### config.mk
export PLATFORM = ihp-sg13g2
export DESIGN_NAME = spi_mosi_rx_buffer
export DESIGN_NICKNAME = d
export VERILOG_FILES = /design/src/rtl/spi_mosi_rx_buffer.sv
export SDC_FILE = /design/constraint.sdc
export NUM_CORES = 1
export LEC_CHECK = 0
export BUFFER_PORTS_ARGS = -buffer_cell sg13g2_buf_1
export CAP_MARGIN = 15
export CORE_MARGIN = 24
export CORE_UTILIZATION = 49
export CTS_CLUSTER_SIZE = 4
export DETAILED_ROUTE_END_ITERATION = 12
export MAX_ROUTING_LAYER = Metal4
export PLACE_DENSITY_LB_ADDON = 0.25
export SYNTH_ARGS = -nofsm -noshare
export SYNTH_HDL_FRONTEND = slang
export SYNTH_SLANG_ARGS = --single-unit
### constraint.sdc
create_clock -name i_SCK -period 1.5 [get_ports i_SCK]
set_input_delay 0.375 -clock i_SCK [delete_from_list [all_inputs] [get_ports i_SCK]]
set_output_delay 0.375 -clock i_SCK [all_outputs]
set_load 0.1 [all_outputs]
### src/rtl/spi_mosi_rx_buffer.sv
// SPI MOSI receiver: shifts bytes MSB-first while CS is low and collects them,
// with their DC flags, into an N-slot buffer the consumer empties with i_CLEAR.
module spi_mosi_rx_buffer #(
    parameter int WIDTH = 8,
    parameter int N     = 8
) (
    input  logic                 i_SCK,
    input  logic                 i_RST,
    input  logic                 i_MOSI,
    input  logic                 i_CS,
    input  logic                 i_DC,
    input  logic                 i_CLEAR,
    output logic [WIDTH*N-1:0]   o_DATA,
    output logic [N-1:0]         o_DC,
    output logic [4:0]           o_N_received,
    output logic [WIDTH-1:0]     o_BYTE,
    output logic                 o_BYTE_VALID,
    output logic                 o_FRAME_DONE,
    output logic                 o_FULL,
    output logic                 o_OVERFLOW,
    output logic                 o_PARTIAL
);

    localparam int CNT_W = (WIDTH > 1) ? $clog2(WIDTH) : 1;
    localparam logic [CNT_W-1:0] LAST_BIT = CNT_W'(WIDTH - 1);

    typedef enum logic {IDLE, SHIFT} state_t;

    state_t             state_reg, state_next;
    logic [CNT_W-1:0]   bit_cnt_reg, bit_cnt_next;
    logic [WIDTH-1:0]   shift_reg, shift_next;
    logic               byte_seen_reg, byte_seen_next;
    logic [WIDTH-1:0]   shift_word;
    logic               byte_done;
    logic               frame_end;
    logic               partial_drop;
    logic               has_room;

    always_comb begin
        state_next     = state_reg;
        bit_cnt_next   = bit_cnt_reg;
        shift_next     = shift_reg;
        byte_seen_next = byte_seen_reg;
        byte_done      = 1'b0;
        frame_end      = 1'b0;
        partial_drop   = 1'b0;
        // Truncating cast keeps the low WIDTH bits, i.e. shift left with MOSI in the LSB.
        shift_word     = WIDTH'({shift_reg, i_MOSI});

        if (!i_CS) begin
            shift_next = shift_word;
            if (bit_cnt_reg == LAST_BIT) begin
                byte_done    = 1'b1;
                bit_cnt_next = '0;
            end else begin
                bit_cnt_next = bit_cnt_reg + 1'b1;
            end
        end else if (bit_cnt_reg != '0) begin
            partial_drop = 1'b1;
            bit_cnt_next = '0;
            shift_next   = '0;
        end

        case (state_reg)
            IDLE: begin
                if (!i_CS) begin
                    state_next     = SHIFT;
                    byte_seen_next = byte_done;
                end
            end
            SHIFT: begin
                if (i_CS) begin
                    state_next     = IDLE;
                    frame_end      = byte_seen_reg;
                    byte_seen_next = 1'b0;
                end else if (byte_done) begin
                    byte_seen_next = 1'b1;
                end
            end
            default: state_next = IDLE;
        endcase
    end

    always_ff @(posedge i_SCK) begin
        if (i_RST) begin
            state_reg     <= IDLE;
            bit_cnt_reg   <= '0;
            shift_reg     <= '0;
            byte_seen_reg <= 1'b0;
            o_BYTE        <= '0;
            o_BYTE_VALID  <= 1'b0;
            o_FRAME_DONE  <= 1'b0;
            o_PARTIAL     <= 1'b0;
        end else begin
            state_reg     <= state_next;
            bit_cnt_reg   <= bit_cnt_next;
            shift_reg     <= shift_next;
            byte_seen_reg <= byte_seen_next;
            o_BYTE_VALID  <= byte_done;
            o_FRAME_DONE  <= frame_end;
            o_PARTIAL     <= partial_drop;
            if (byte_done) begin
                o_BYTE <= shift_word;
            end
        end
    end

    assign has_room = (o_N_received < 5'(N));
    assign o_FULL   = (o_N_received == 5'(N));

    // A clear coinciding with a completed byte restarts the buffer holding just that byte.
    always_ff @(posedge i_SCK) begin
        if (i_RST) begin
            o_N_received <= '0;
            o_OVERFLOW   <= 1'b0;
        end else if (i_CLEAR) begin
            o_N_received <= byte_done ? 5'd1 : 5'd0;
            o_OVERFLOW   <= 1'b0;
        end else if (byte_done) begin
            if (has_room) begin
                o_N_received <= o_N_received + 5'd1;
            end else begin
                o_OVERFLOW <= 1'b1;
            end
        end
    end

    generate
        for (genvar gi = 0; gi < N; gi++) begin : g_slot
            logic [WIDTH-1:0] data_reg;
            logic             dc_reg;
            logic             write_en;

            assign write_en = byte_done &&
                              (i_CLEAR ? (gi == 0) : (o_N_received == 5'(gi)));

            always_ff @(posedge i_SCK) begin
                if (i_RST) begin
                    data_reg <= '0;
                    dc_reg   <= 1'b0;
                end else if (write_en) begin
                    data_reg <= shift_word;
                    dc_reg   <= i_DC;
                end else if (i_CLEAR) begin
                    data_reg <= '0;
                    dc_reg   <= 1'b0;
                end
            end

            assign o_DATA[WIDTH*gi +: WIDTH] = data_reg;
            assign o_DC[gi]                  = dc_reg;
        end
    endgenerate

endmodule

==> results of run 1 <==
## layout make-up
type                    count  area [um^2]
fillers                   843         5860
tie cells                 101          733
clock buffers              17          392
inverters                  21          114
repair buffers            153         1200
flip-flops and latches    101         4950
multi-input cells         289         2750
clock inverters            11         59.9
## how the worst min path moves through the flow
| stage | startpoint | endpoint | slack (ns) | depth (start not counted) |
|---|---|---|---|---|
| global route | i_CS | bit_cnt_reg[0] | 0.19 | 2 |
| global placement | byte_seen_reg | o_FRAME_DONE | 0.26 | 2 |
| floorplan | byte_seen_reg | o_FRAME_DONE | 0.25 | 2 |
| CTS | i_CS | bit_cnt_reg[0] | 0.21 | 2 |
| detailed placement | byte_seen_reg | o_FRAME_DONE | 0.27 | 2 |
| finish | i_CS | bit_cnt_reg[0] | 0.22 | 2 |
## stage by stage
step                instances  setup WS (ns)  power (W)  area (um^2)
CTS                       693        0.00695    0.00527        10200
finish                    693          0.122    0.00525        10200
floorplan                 545         0.0167    0.00377         8880
global route              693         0.0226    0.00539        10200
detailed placement        665         0.0364    0.00380         9730
global placement          665         0.0721    0.00380         9730
## power breakdown
| group | total (W) | switching (W) | internal (W) |
|---|---|---|---|
| Clock | 0.00149 | 0.000658 | 0.000827 |
| Combinational | 0.000112 | 0.0000867 | 0.0000249 |
| Sequential | 0.00365 | 0.00000465 | 0.00365 |
| Total | 0.00525 | 0.000749 | 0.00450 |
## layer usage
metal   GRT usage (%)  routed length, um
Metal2           18.0               8730
Metal3           11.8               7540
Metal4         0.0723                309
Metal5              -                  0
## logic make-up after synthesis
group | Yosys count | synth area share [%]
buf+inv | 54 | 5.67
simple gates | 190 | 20.0
flops | 101 | 60.7
compound gates | 76 | 8.65
mux | 18 | 4.00
xor+xnor | 5 | 0.890
other cells | 1 | 0.0890
## worst max-delay path: cells and delay by family (launching register included)
| kind | cells | cell delay [ns] |
|---|---|---|
| and+or+nand+nor | 2 | 0.26 |
| buffers and inverters | 1 | 0.17 |
| DFF | 1 | 0.23 |
## what timing repair did
item / 4_1_cts / 5_1_grt
setup buffers: 0 / 0
setup endpoints to repair: 0 / 1
gates resized for setup: 0 / 2
## layout by cell type (no fill, tap or decap), types with 5 or more instances in the layout
| cell | instances |
|---|---|
| nand3_1 | 28 |
| nand2_1 | 84 |
| nor2_1 | 16 |
| inv_1 | 32 |
| buf_8 | 19 |
| o21ai_1 | 56 |
| nor2b_1 | 9 |
| dfrbpq_1 | 100 |
| buf_2 | 13 |
| tiehi | 101 |
| a21oi_1 | 12 |
| and2_1 | 25 |
| buf_1 | 135 |
| nand2b_1 | 5 |
| a22oi_1 | 7 |
| mux2_1 | 18 |
==> summary.md, run 1 <==
| Metric | Value |
|---|---|
| IO Port Bufs | `95` |
| WP data arrival | `1.00 ns` |
| Share of the synthesized area in the top cell type | `60.7%` |
| CTS tree | `built` |
| Max Slew Vio Count | `0` |
| Post-synthesis cell area | `a little over 8000 um^2` |
| Worst Hold Class | `in2reg` |
| Minimum clock period | `1.38 ns` |
| Iter 0 DRT Violations | `155` |
| Ys flop type | `dfrbpq_1` |
| DR vias/cell | `just over 5` |
| I/O Pins | `96` |
| Initial antenna violation count | `0` |
| Core area | `16,000 um^2` |
| Status | `complete, but fails checks` |
| Fin Hold WS | `0.219 ns` |
| Synth top area cells | `dfrbpq_1 (61%), nand2_1 (7.5%), o21ai_1 (6.2%)` |
| Worst skew pair latency | `0.34 ns` |
| Max clock buf depth | `2` |
| R2r endpoint | `g_slot[5].data_reg[1]` |
| Max reg flops | `64` |
| # diodes | `0` |
| Worst slew pin tran | `roughly 0.45 ns` |
| 1st-pass router iterations | `4` |
| Max-fanout violation count | `1` |
| Overall Global Routing Usage | `10.1%` |
| Final setup viols | `0` |
| Area Overhead vs Synth | `25.0%` |
| Residual DRC count | `0` |
| Leakage power | `406 nW` |
| DR WL/cell | `23.9 um` |
| YS warnings | `1` |
| Sequential share of the synthesized area | `60.7%` |
| Die H | `177 um` |
| DP Wirelength | `13.1 mm` |
| Clock sink count | `approximately 100` |
| Die area | `~31,000 um^2` |
| Worst-path clk slew | `around 0.040 ns` |
| Die Wd | `177 um` |
| Critical Path Source | `o_N_received[1]` |
| Pwr dens | `a little over 500 nW/um^2` |
| Peak supply drop | `about 3600 uV` |
| Final net count | `roughly 700` |
| # Max-Cap Violations | `0` |
| Seq cells post-synth | `a little over 100` |
| Largest net degree at the start of global routing | `17` |
| Final Util | `63.5%` |
| Overflow after GRT | `0` |
| Final Skew | `0.00998 ns` |
| Reg-to-Reg Start | `bit_cnt_reg[0]` |
| Layout cell share with drive strength beyond 1 | `6.78%` |
| Syn Inst Count | `445` |
| CP cell instances | `nor3_2 > and2_1 > buf_4` |
| Final TNS setup | `0 ns` |
| FMAX | `726 MHz` |
| Crit path capture type | `output port` |
| CP required | `1.12 ns` |
| Max_slew headroom | `82.1%` |
| Tap cells | `0` |
| Post-CTS Hold Fix Bufs | `0` |
| Fin crit share | `91.9%` |
| Total wire length | `around 17 mm` |
| Initial Util | `50.8%` |
| Crit Path Category | `reg2out` |
| CTS H-tree depth | `4` |
| RSZ-0062 raised after global routing | `false` |
| Syn_area_per_cell | `18.3 um^2` |
| Placement Rows | `33` |
| Synth top cells by count | `dfrbpq_1 (101), nand2_1 (84), o21ai_1 (56)` |
| Global-route wire length before repair | `roughly 25 mm` |
| Synth area leader | `dfrbpq_1` |
| Startpoint Class | `flop` |
| Vias in the first global route | `roughly 3,700` |
| CTS Buf Count | `17` |
| Endpoints failing hold | `0` |
| CP max FO | `8` |
| Count leader, synth | `dfrbpq_1` |
| Vias | `between 3,000 and 4,000` |
| Failing checks | `fanout limit` |
| RePlAce Congestion | `0.653` |
| Distinct cell type count of the synthesized netlist | `31` |
| Remaining antenna violation count after routing | `0` |
| CP endpoint | `o_FULL` |
| R2r worst-path depth | `5` |
| Slack of the worst reg-to-reg path | `0.20 ns` |
| Worst path max stage delay | `0.23 ns` |
| Clock Root Buffer | `buf_4` |
| Slowest stage cell on the critical path | `dfrbpq_2` |
Power figures use the tool's default switching activity.
==> inputs of run 2 (changes only) <==
- CORE_UTILIZATION: 49 -> 45
==> run 2 against run 1 <==
Against the previous run:
- the flow still finishes with violations (fanout limit)
- sequential power about the same
- non-clock buffer count did not move
- fmax increased by 0.46%
- die area grew 6.4%
- first-iteration DRC count down 10%
- utilization decreased by 4.7 points
- clock power hardly changed
- critical endpoint unchanged
==> summary.md, run 2 (synthesis results as in run 1) <==
| Metric | Value |
|---|---|
| Worst Hold Class | `in2reg` |
| Startpoint Class | `flop` |
| Max clock buf depth | `2` |
| Max_slew headroom | `82.0%` |
| Endpoints failing hold | `0` |
| Residual DRC count | `0` |
| Core area | `roughly 17,000 um^2` |
| Minimum clock period | `1.37 ns` |
| Max reg flops | `64` |
| Clock Root Buffer | `buf_4` |
| Fin Hold WS | `0.241 ns` |
| # Max-Cap Violations | `0` |
| Die H | `183 um` |
| Register area | `4950 um^2` |
| Cts repair resizes | `0` |
| WL Metal4 | `106 um` |
| Largest net degree at the start of global routing | `17` |
| Max-fanout violation count | `1` |
| DR WL/cell | `24.4 um` |
| Clock sink count | `101` |
| # diodes | `0` |
| Total wire length | `roughly 17 mm` |
| Remaining antenna violation count after routing | `0` |
| Final setup viols | `0` |
| Final net count | `690` |
| DP Wirelength | `13.1 mm` |
| Vias | `3,504` |
| Most common cell after layout, fill and taps aside | `buf_1` |
| CTS tree | `built` |
| Tap cells | `0` |
| Global-route wire length before repair | `26.1 mm` |
| Metal3 wire len | `7.66 mm` |
| WP data arrival | `1.00 ns` |
| Fillers | `around 950` |
| Iter 0 DRT Violations | `139` |
| Status | `complete, but fails checks` |
| Max Slew Vio Count | `0` |
| Layout cell share with drive strength beyond 1 | `6.20%` |
| CTS H-tree depth | `4` |
| Worst-path clk slew | `around 0.04 ns` |
| Leakage power | `484 nW` |
| Failing checks | `fanout limit` |
| CTS Buf Count | `17` |
| CP required | `1.12 ns` |
| CP cell instances | `nor3_2 > and2_1 > buf_4` |
| DR vias/cell | `just over 5` |
| Vias in the first global route | `between 3,000 and 4,000` |
| Metal2 wire length | `9.18 mm` |
| RSZ-0062 raised after global routing | `false` |
| Placement Rows | `34` |
| Die area | `33,400 um^2` |
| Post-CTS Hold Fix Bufs | `0` |
| Crit path capture type | `output port` |
| Area Overhead vs Synth | `24.5%` |
| Die Wd | `183 um` |
| FMAX | `729 MHz` |
| Overflow after GRT | `0` |
| CP max FO | `6` |
| I/O Pins | `96` |
| Overall Global Routing Usage | `around a tenth` |
| Slowest stage cell on the critical path | `dfrbpq_1` |
| Final TNS setup | `0 ns` |
| Worst skew pair latency | `0.34 ns` |
| 1st-pass router iterations | `4` |
| RePlAce Congestion | `0.657` |
| Final Skew | `0.00582 ns` |
| Initial Util | `47.2%` |
| Worst slew pin tran | `0.450 ns` |
| Initial antenna violation count | `0` |
| Fin crit share | `about nine tenths` |
| Crit Path Category | `reg2out` |
| Peak supply drop | `3510 uV` |
| Postcts setup bufs | `0` |
| Most frequent cells in the layout | `buf_1 (139), tiehi (101), dfrbpq_1 (100)` |
| Worst path max stage delay | `0.23 ns` |
| Area of the multi-input gates | `2750 um^2` |
| IO Port Bufs | `95` |
| Pwr dens | `519 nW/um^2` |
==> run 2: cell types whose count changed in the layout (fill, tap and decap cells not counted) <==
cell	change
buf_1	+4
buf_2	-2
buf_8	-2
==> run 2: metal layers <==
layer	share of wire [%]	vias to the layer above	global-route usage (%)
Metal1	-	1926	-
Metal2	54	1556	17.4
Metal3	45	22	11.3
Metal4	0.63	0	0
Metal5	0	-	-
==> run 2: layout make-up <==
class / instances / share of cell area, %
tie cells: 101 / 7.22
inverters: 21 / 1.13
repair buffers: 153 / 11.4
flip-flops and latches: 101 / 48.7
clock inverters: 11 / 0.590
clock buffers: 17 / 3.86
multi-input cells: 289 / 27.0
==> run 2: power breakdown <==
group / total (W) / switching, W / internal, W
registers: 0.00365 / 0.00000430 / 0.00364
logic: 0.000109 / 0.0000853 / 0.0000238
clock network: 0.00151 / 0.000683 / 0.000828
total: 0.00527 / 0.000772 / 0.00450
==> run 2: critical path, delay by kind of cell (launching register included) <==
kind | cells | cell delay [ns]
flops | 1 | 0.23
buf+inv | 1 | 0.16
simple gates | 2 | 0.26
==> run 2: path summary, 6_finish.rpt <==
path,from,end,slack (ns),cells past startpoint
min reg2reg,g_slot[7].data_reg[3],g_slot[7].data_reg[3],0.29,2
max reg2reg,o_N_received[2],g_slot[3].data_reg[6],0.24,4
max,o_N_received[0],o_FULL,0.13,3
min,i_MOSI,o_BYTE[0],0.24,3
==> run 2: per-stage QoR <==
step	area, um^2	total power, W	setup WS [ns]	util, %	cells
finish	10200	0.00527	0.128	58.8	693
floorplan	8880	0.00377	0.0167	-	545
global route	10200	0.00541	0.0432	58.8	693
global placement	9690	0.00380	0.102	56.1	665
CTS	10100	0.00530	0.00645	58.7	693
detailed placement	9690	0.00380	0.0611	56.1	665
==> inputs of run 3 (changes only) <==
- BUFFER_PORTS_ARGS: -buffer_cell sg13g2_buf_1 -> default
- DONT_BUFFER_PORTS: default -> 1
- SKIP_CTS_REPAIR_TIMING: default -> 1
==> run 3 against run 2 <==
Against the previous run:
- the run still ends with fanout limit unresolved
- hold slack got worse by 0.15 ns
- via count is 6.3% lower
- utilization is 4.1 points lower
- register-to-register slack lost 0.13 ns
==> summary.md, run 3 (synthesis results as in run 1) <==
| Metric | Value |
|---|---|
| RSZ-0062 raised after global routing | `false` |
| Worst-path clk slew | `0.04 ns` |
| CTS tree | `built` |
| Die area | `between 30,000 and 40,000 um^2` |
| Max clock buf depth | `2` |
| Max reg flops | `64` |
| 1st-pass router iterations | `4` |
| Area Overhead vs Synth | `15.8%` |
| Core area | `17,300 um^2` |
| DR vias/cell | `5.57` |
| Most used cell, CP | `buf_1` |
| Peak supply drop | `7590 uV` |
| Initial antenna violation count | `0` |
| Worst Hold Class | `in2reg` |
| CTS Buf Count | `17` |
| Largest net degree at the start of global routing | `34` |
| Most frequent cells in the layout | `dfrbpq_1 (101), tiehi (101), nand2_1 (84)` |
| Worst skew pair latency | `about 0.34 ns` |
| I/O Pins | `96` |
| Final cell count without fillers | `590` |
| Die Wd | `183 um` |
| CP cell instances | `buf_1 > nand4_1 > buf_1 > nand3_1 > o21ai_1` |
| Crit Path Category | `reg2reg` |
| Placement Rows | `34` |
| Status | `complete, but fails checks` |
| Clock sink count | `101` |
| Vias in the first global route | `3,425` |
| Final net count | `between 500 and 600` |
| Leakage power | `about 530 nW` |
| Fin Hold WS | `0.0913 ns` |
| # diodes | `0` |
| Fillers | `just under 1,000` |
| Minimum clock period | `1.39 ns` |
| Residual DRC count | `0` |
| Initial Util | `between 40% and 50%` |
| Overflow after GRT | `0` |
| Crit path buf inv count | `2` |
| Worst slew pin tran | `0.486 ns` |
| Max_slew headroom | `80.6%` |
| Final setup viols | `0` |
| Tap cells | `0` |
| Vias | `3,285` |
| Startpoint Class | `flop` |
| Layout cell share with drive strength beyond 1 | `6.78%` |
| Placed insts | `562` |
| Iter 0 DRT Violations | `165` |
| RePlAce Congestion | `0.656` |
| Die H | `183 um` |
| Clock Root Buffer | `buf_4` |
| FMAX | `slightly above 700 MHz` |
| Global-route wire length before repair | `about 25 mm` |
| Endpoints failing hold | `0` |
| Max-fanout violation count | `1` |
| CP max FO | `8` |
| IO Port Bufs | `0` |
| Remaining antenna violation count after routing | `0` |
| Max Slew Vio Count | `0` |
| DP Wirelength | `12.8 mm` |
| # Max-Cap Violations | `0` |
| WP data arrival | `1.61 ns` |
| Pwr dens | `555 nW/um^2` |
| CP required | `between 1.5 and 2 ns` |
| Fin crit share | `92.9%` |
| Worst path max stage delay | `0.41 ns` |
| DR WL/cell | `28.3 um` |
| Crit path capture type | `flop` |
| Cell family with most CP delay | `buffers and inverters` |
| CTS H-tree depth | `4` |
| Total wire length | `16.7 mm` |
| Final Skew | `0.00388 ns` |
| Slowest stage cell on the critical path | `buf_1` |
| Overall Global Routing Usage | `a little under a tenth` |
| Final TNS setup | `0 ns` |
| Failing checks | `fanout limit` |
-- run 3: cell types whose count changed in the layout (fill, tap and decap cells not counted) --
cell and delta:
buf_8 +3, dfrbpq_2 -1, dfrbpq_1 +1, buf_1 -101
buf_2 -4, buf_4 -1
-- run 3: path summary, 6_finish.rpt --
| kind | to | slack [ns] | cells past startpoint | start |
|---|---|---|---|---|
| setup / recovery | g_slot[7].data_reg[4] | 0.11 | 5 | o_N_received[2] |
| hold / removal | o_BYTE[4] | 0.09 | 1 | i_RST |
| setup reg to reg | g_slot[7].data_reg[4] | 0.11 | 5 | o_N_received[2] |
| hold reg to reg | o_FRAME_DONE | 0.29 | 2 | byte_seen_reg |
-- run 3: worst reg2reg max path, stage by stage, from the launching register on --
cell,delay [ns]
dfrbpq_1,0.21
buf_1,0.41
nand4_1,0.31
buf_1,0.20
nand3_1,0.08
o21ai_1,0.06
-- run 3: routing by layer --
layer / vias up / routed length [um] / track usage [%] / part of all wire, %
Metal2: 1508 / 8800 / 16.7 / 53
Metal5: - / 0 / - / 0
Metal4: 0 / 280 / 0.0668 / 1.7
Metal3: 48 / 7590 / 11.2 / 46
Metal1: 1729 / - / - / -
-- run 3: layout make-up --
class / count / area, um^2 / area share [%]
Clock inverter: 11 / 59.9 / 0.634
Clock buffer: 17 / 392 / 4.15
Multi-Input combinational cell: 289 / 2750 / 29.1
Inverter: 21 / 114 / 1.21
Sequential cell: 101 / 4950 / 52.4
Tie cell: 101 / 733 / 7.76
Timing Repair Buffer: 50 / 448 / 4.75
-- run 3: report_power, final --
| group | internal (W) | total [W] | switching (W) |
|---|---|---|---|
| sequential | 0.00365 | 0.00365 | 0.00000775 |
| clock | 0.000827 | 0.00150 | 0.000669 |
| combinational | 0.0000202 | 0.0000908 | 0.0000705 |
| total | 0.00449 | 0.00524 | 0.000747 |
-- run 3: stage by stage --
step | util, % | instance area, um^2 | setup slack, ns | total power [W]
floorplan | - | 8880 | 0.0167 | 0.00377
global placement | 52.0 | 8980 | 0.136 | 0.00378
detailed placement | 52.0 | 8980 | 0.0937 | 0.00378
CTS | 54.6 | 9430 | 0.0698 | 0.00527
global route | 54.7 | 9440 | 0.0217 | 0.00539
finish | 54.7 | 9440 | 0.106 | 0.00524
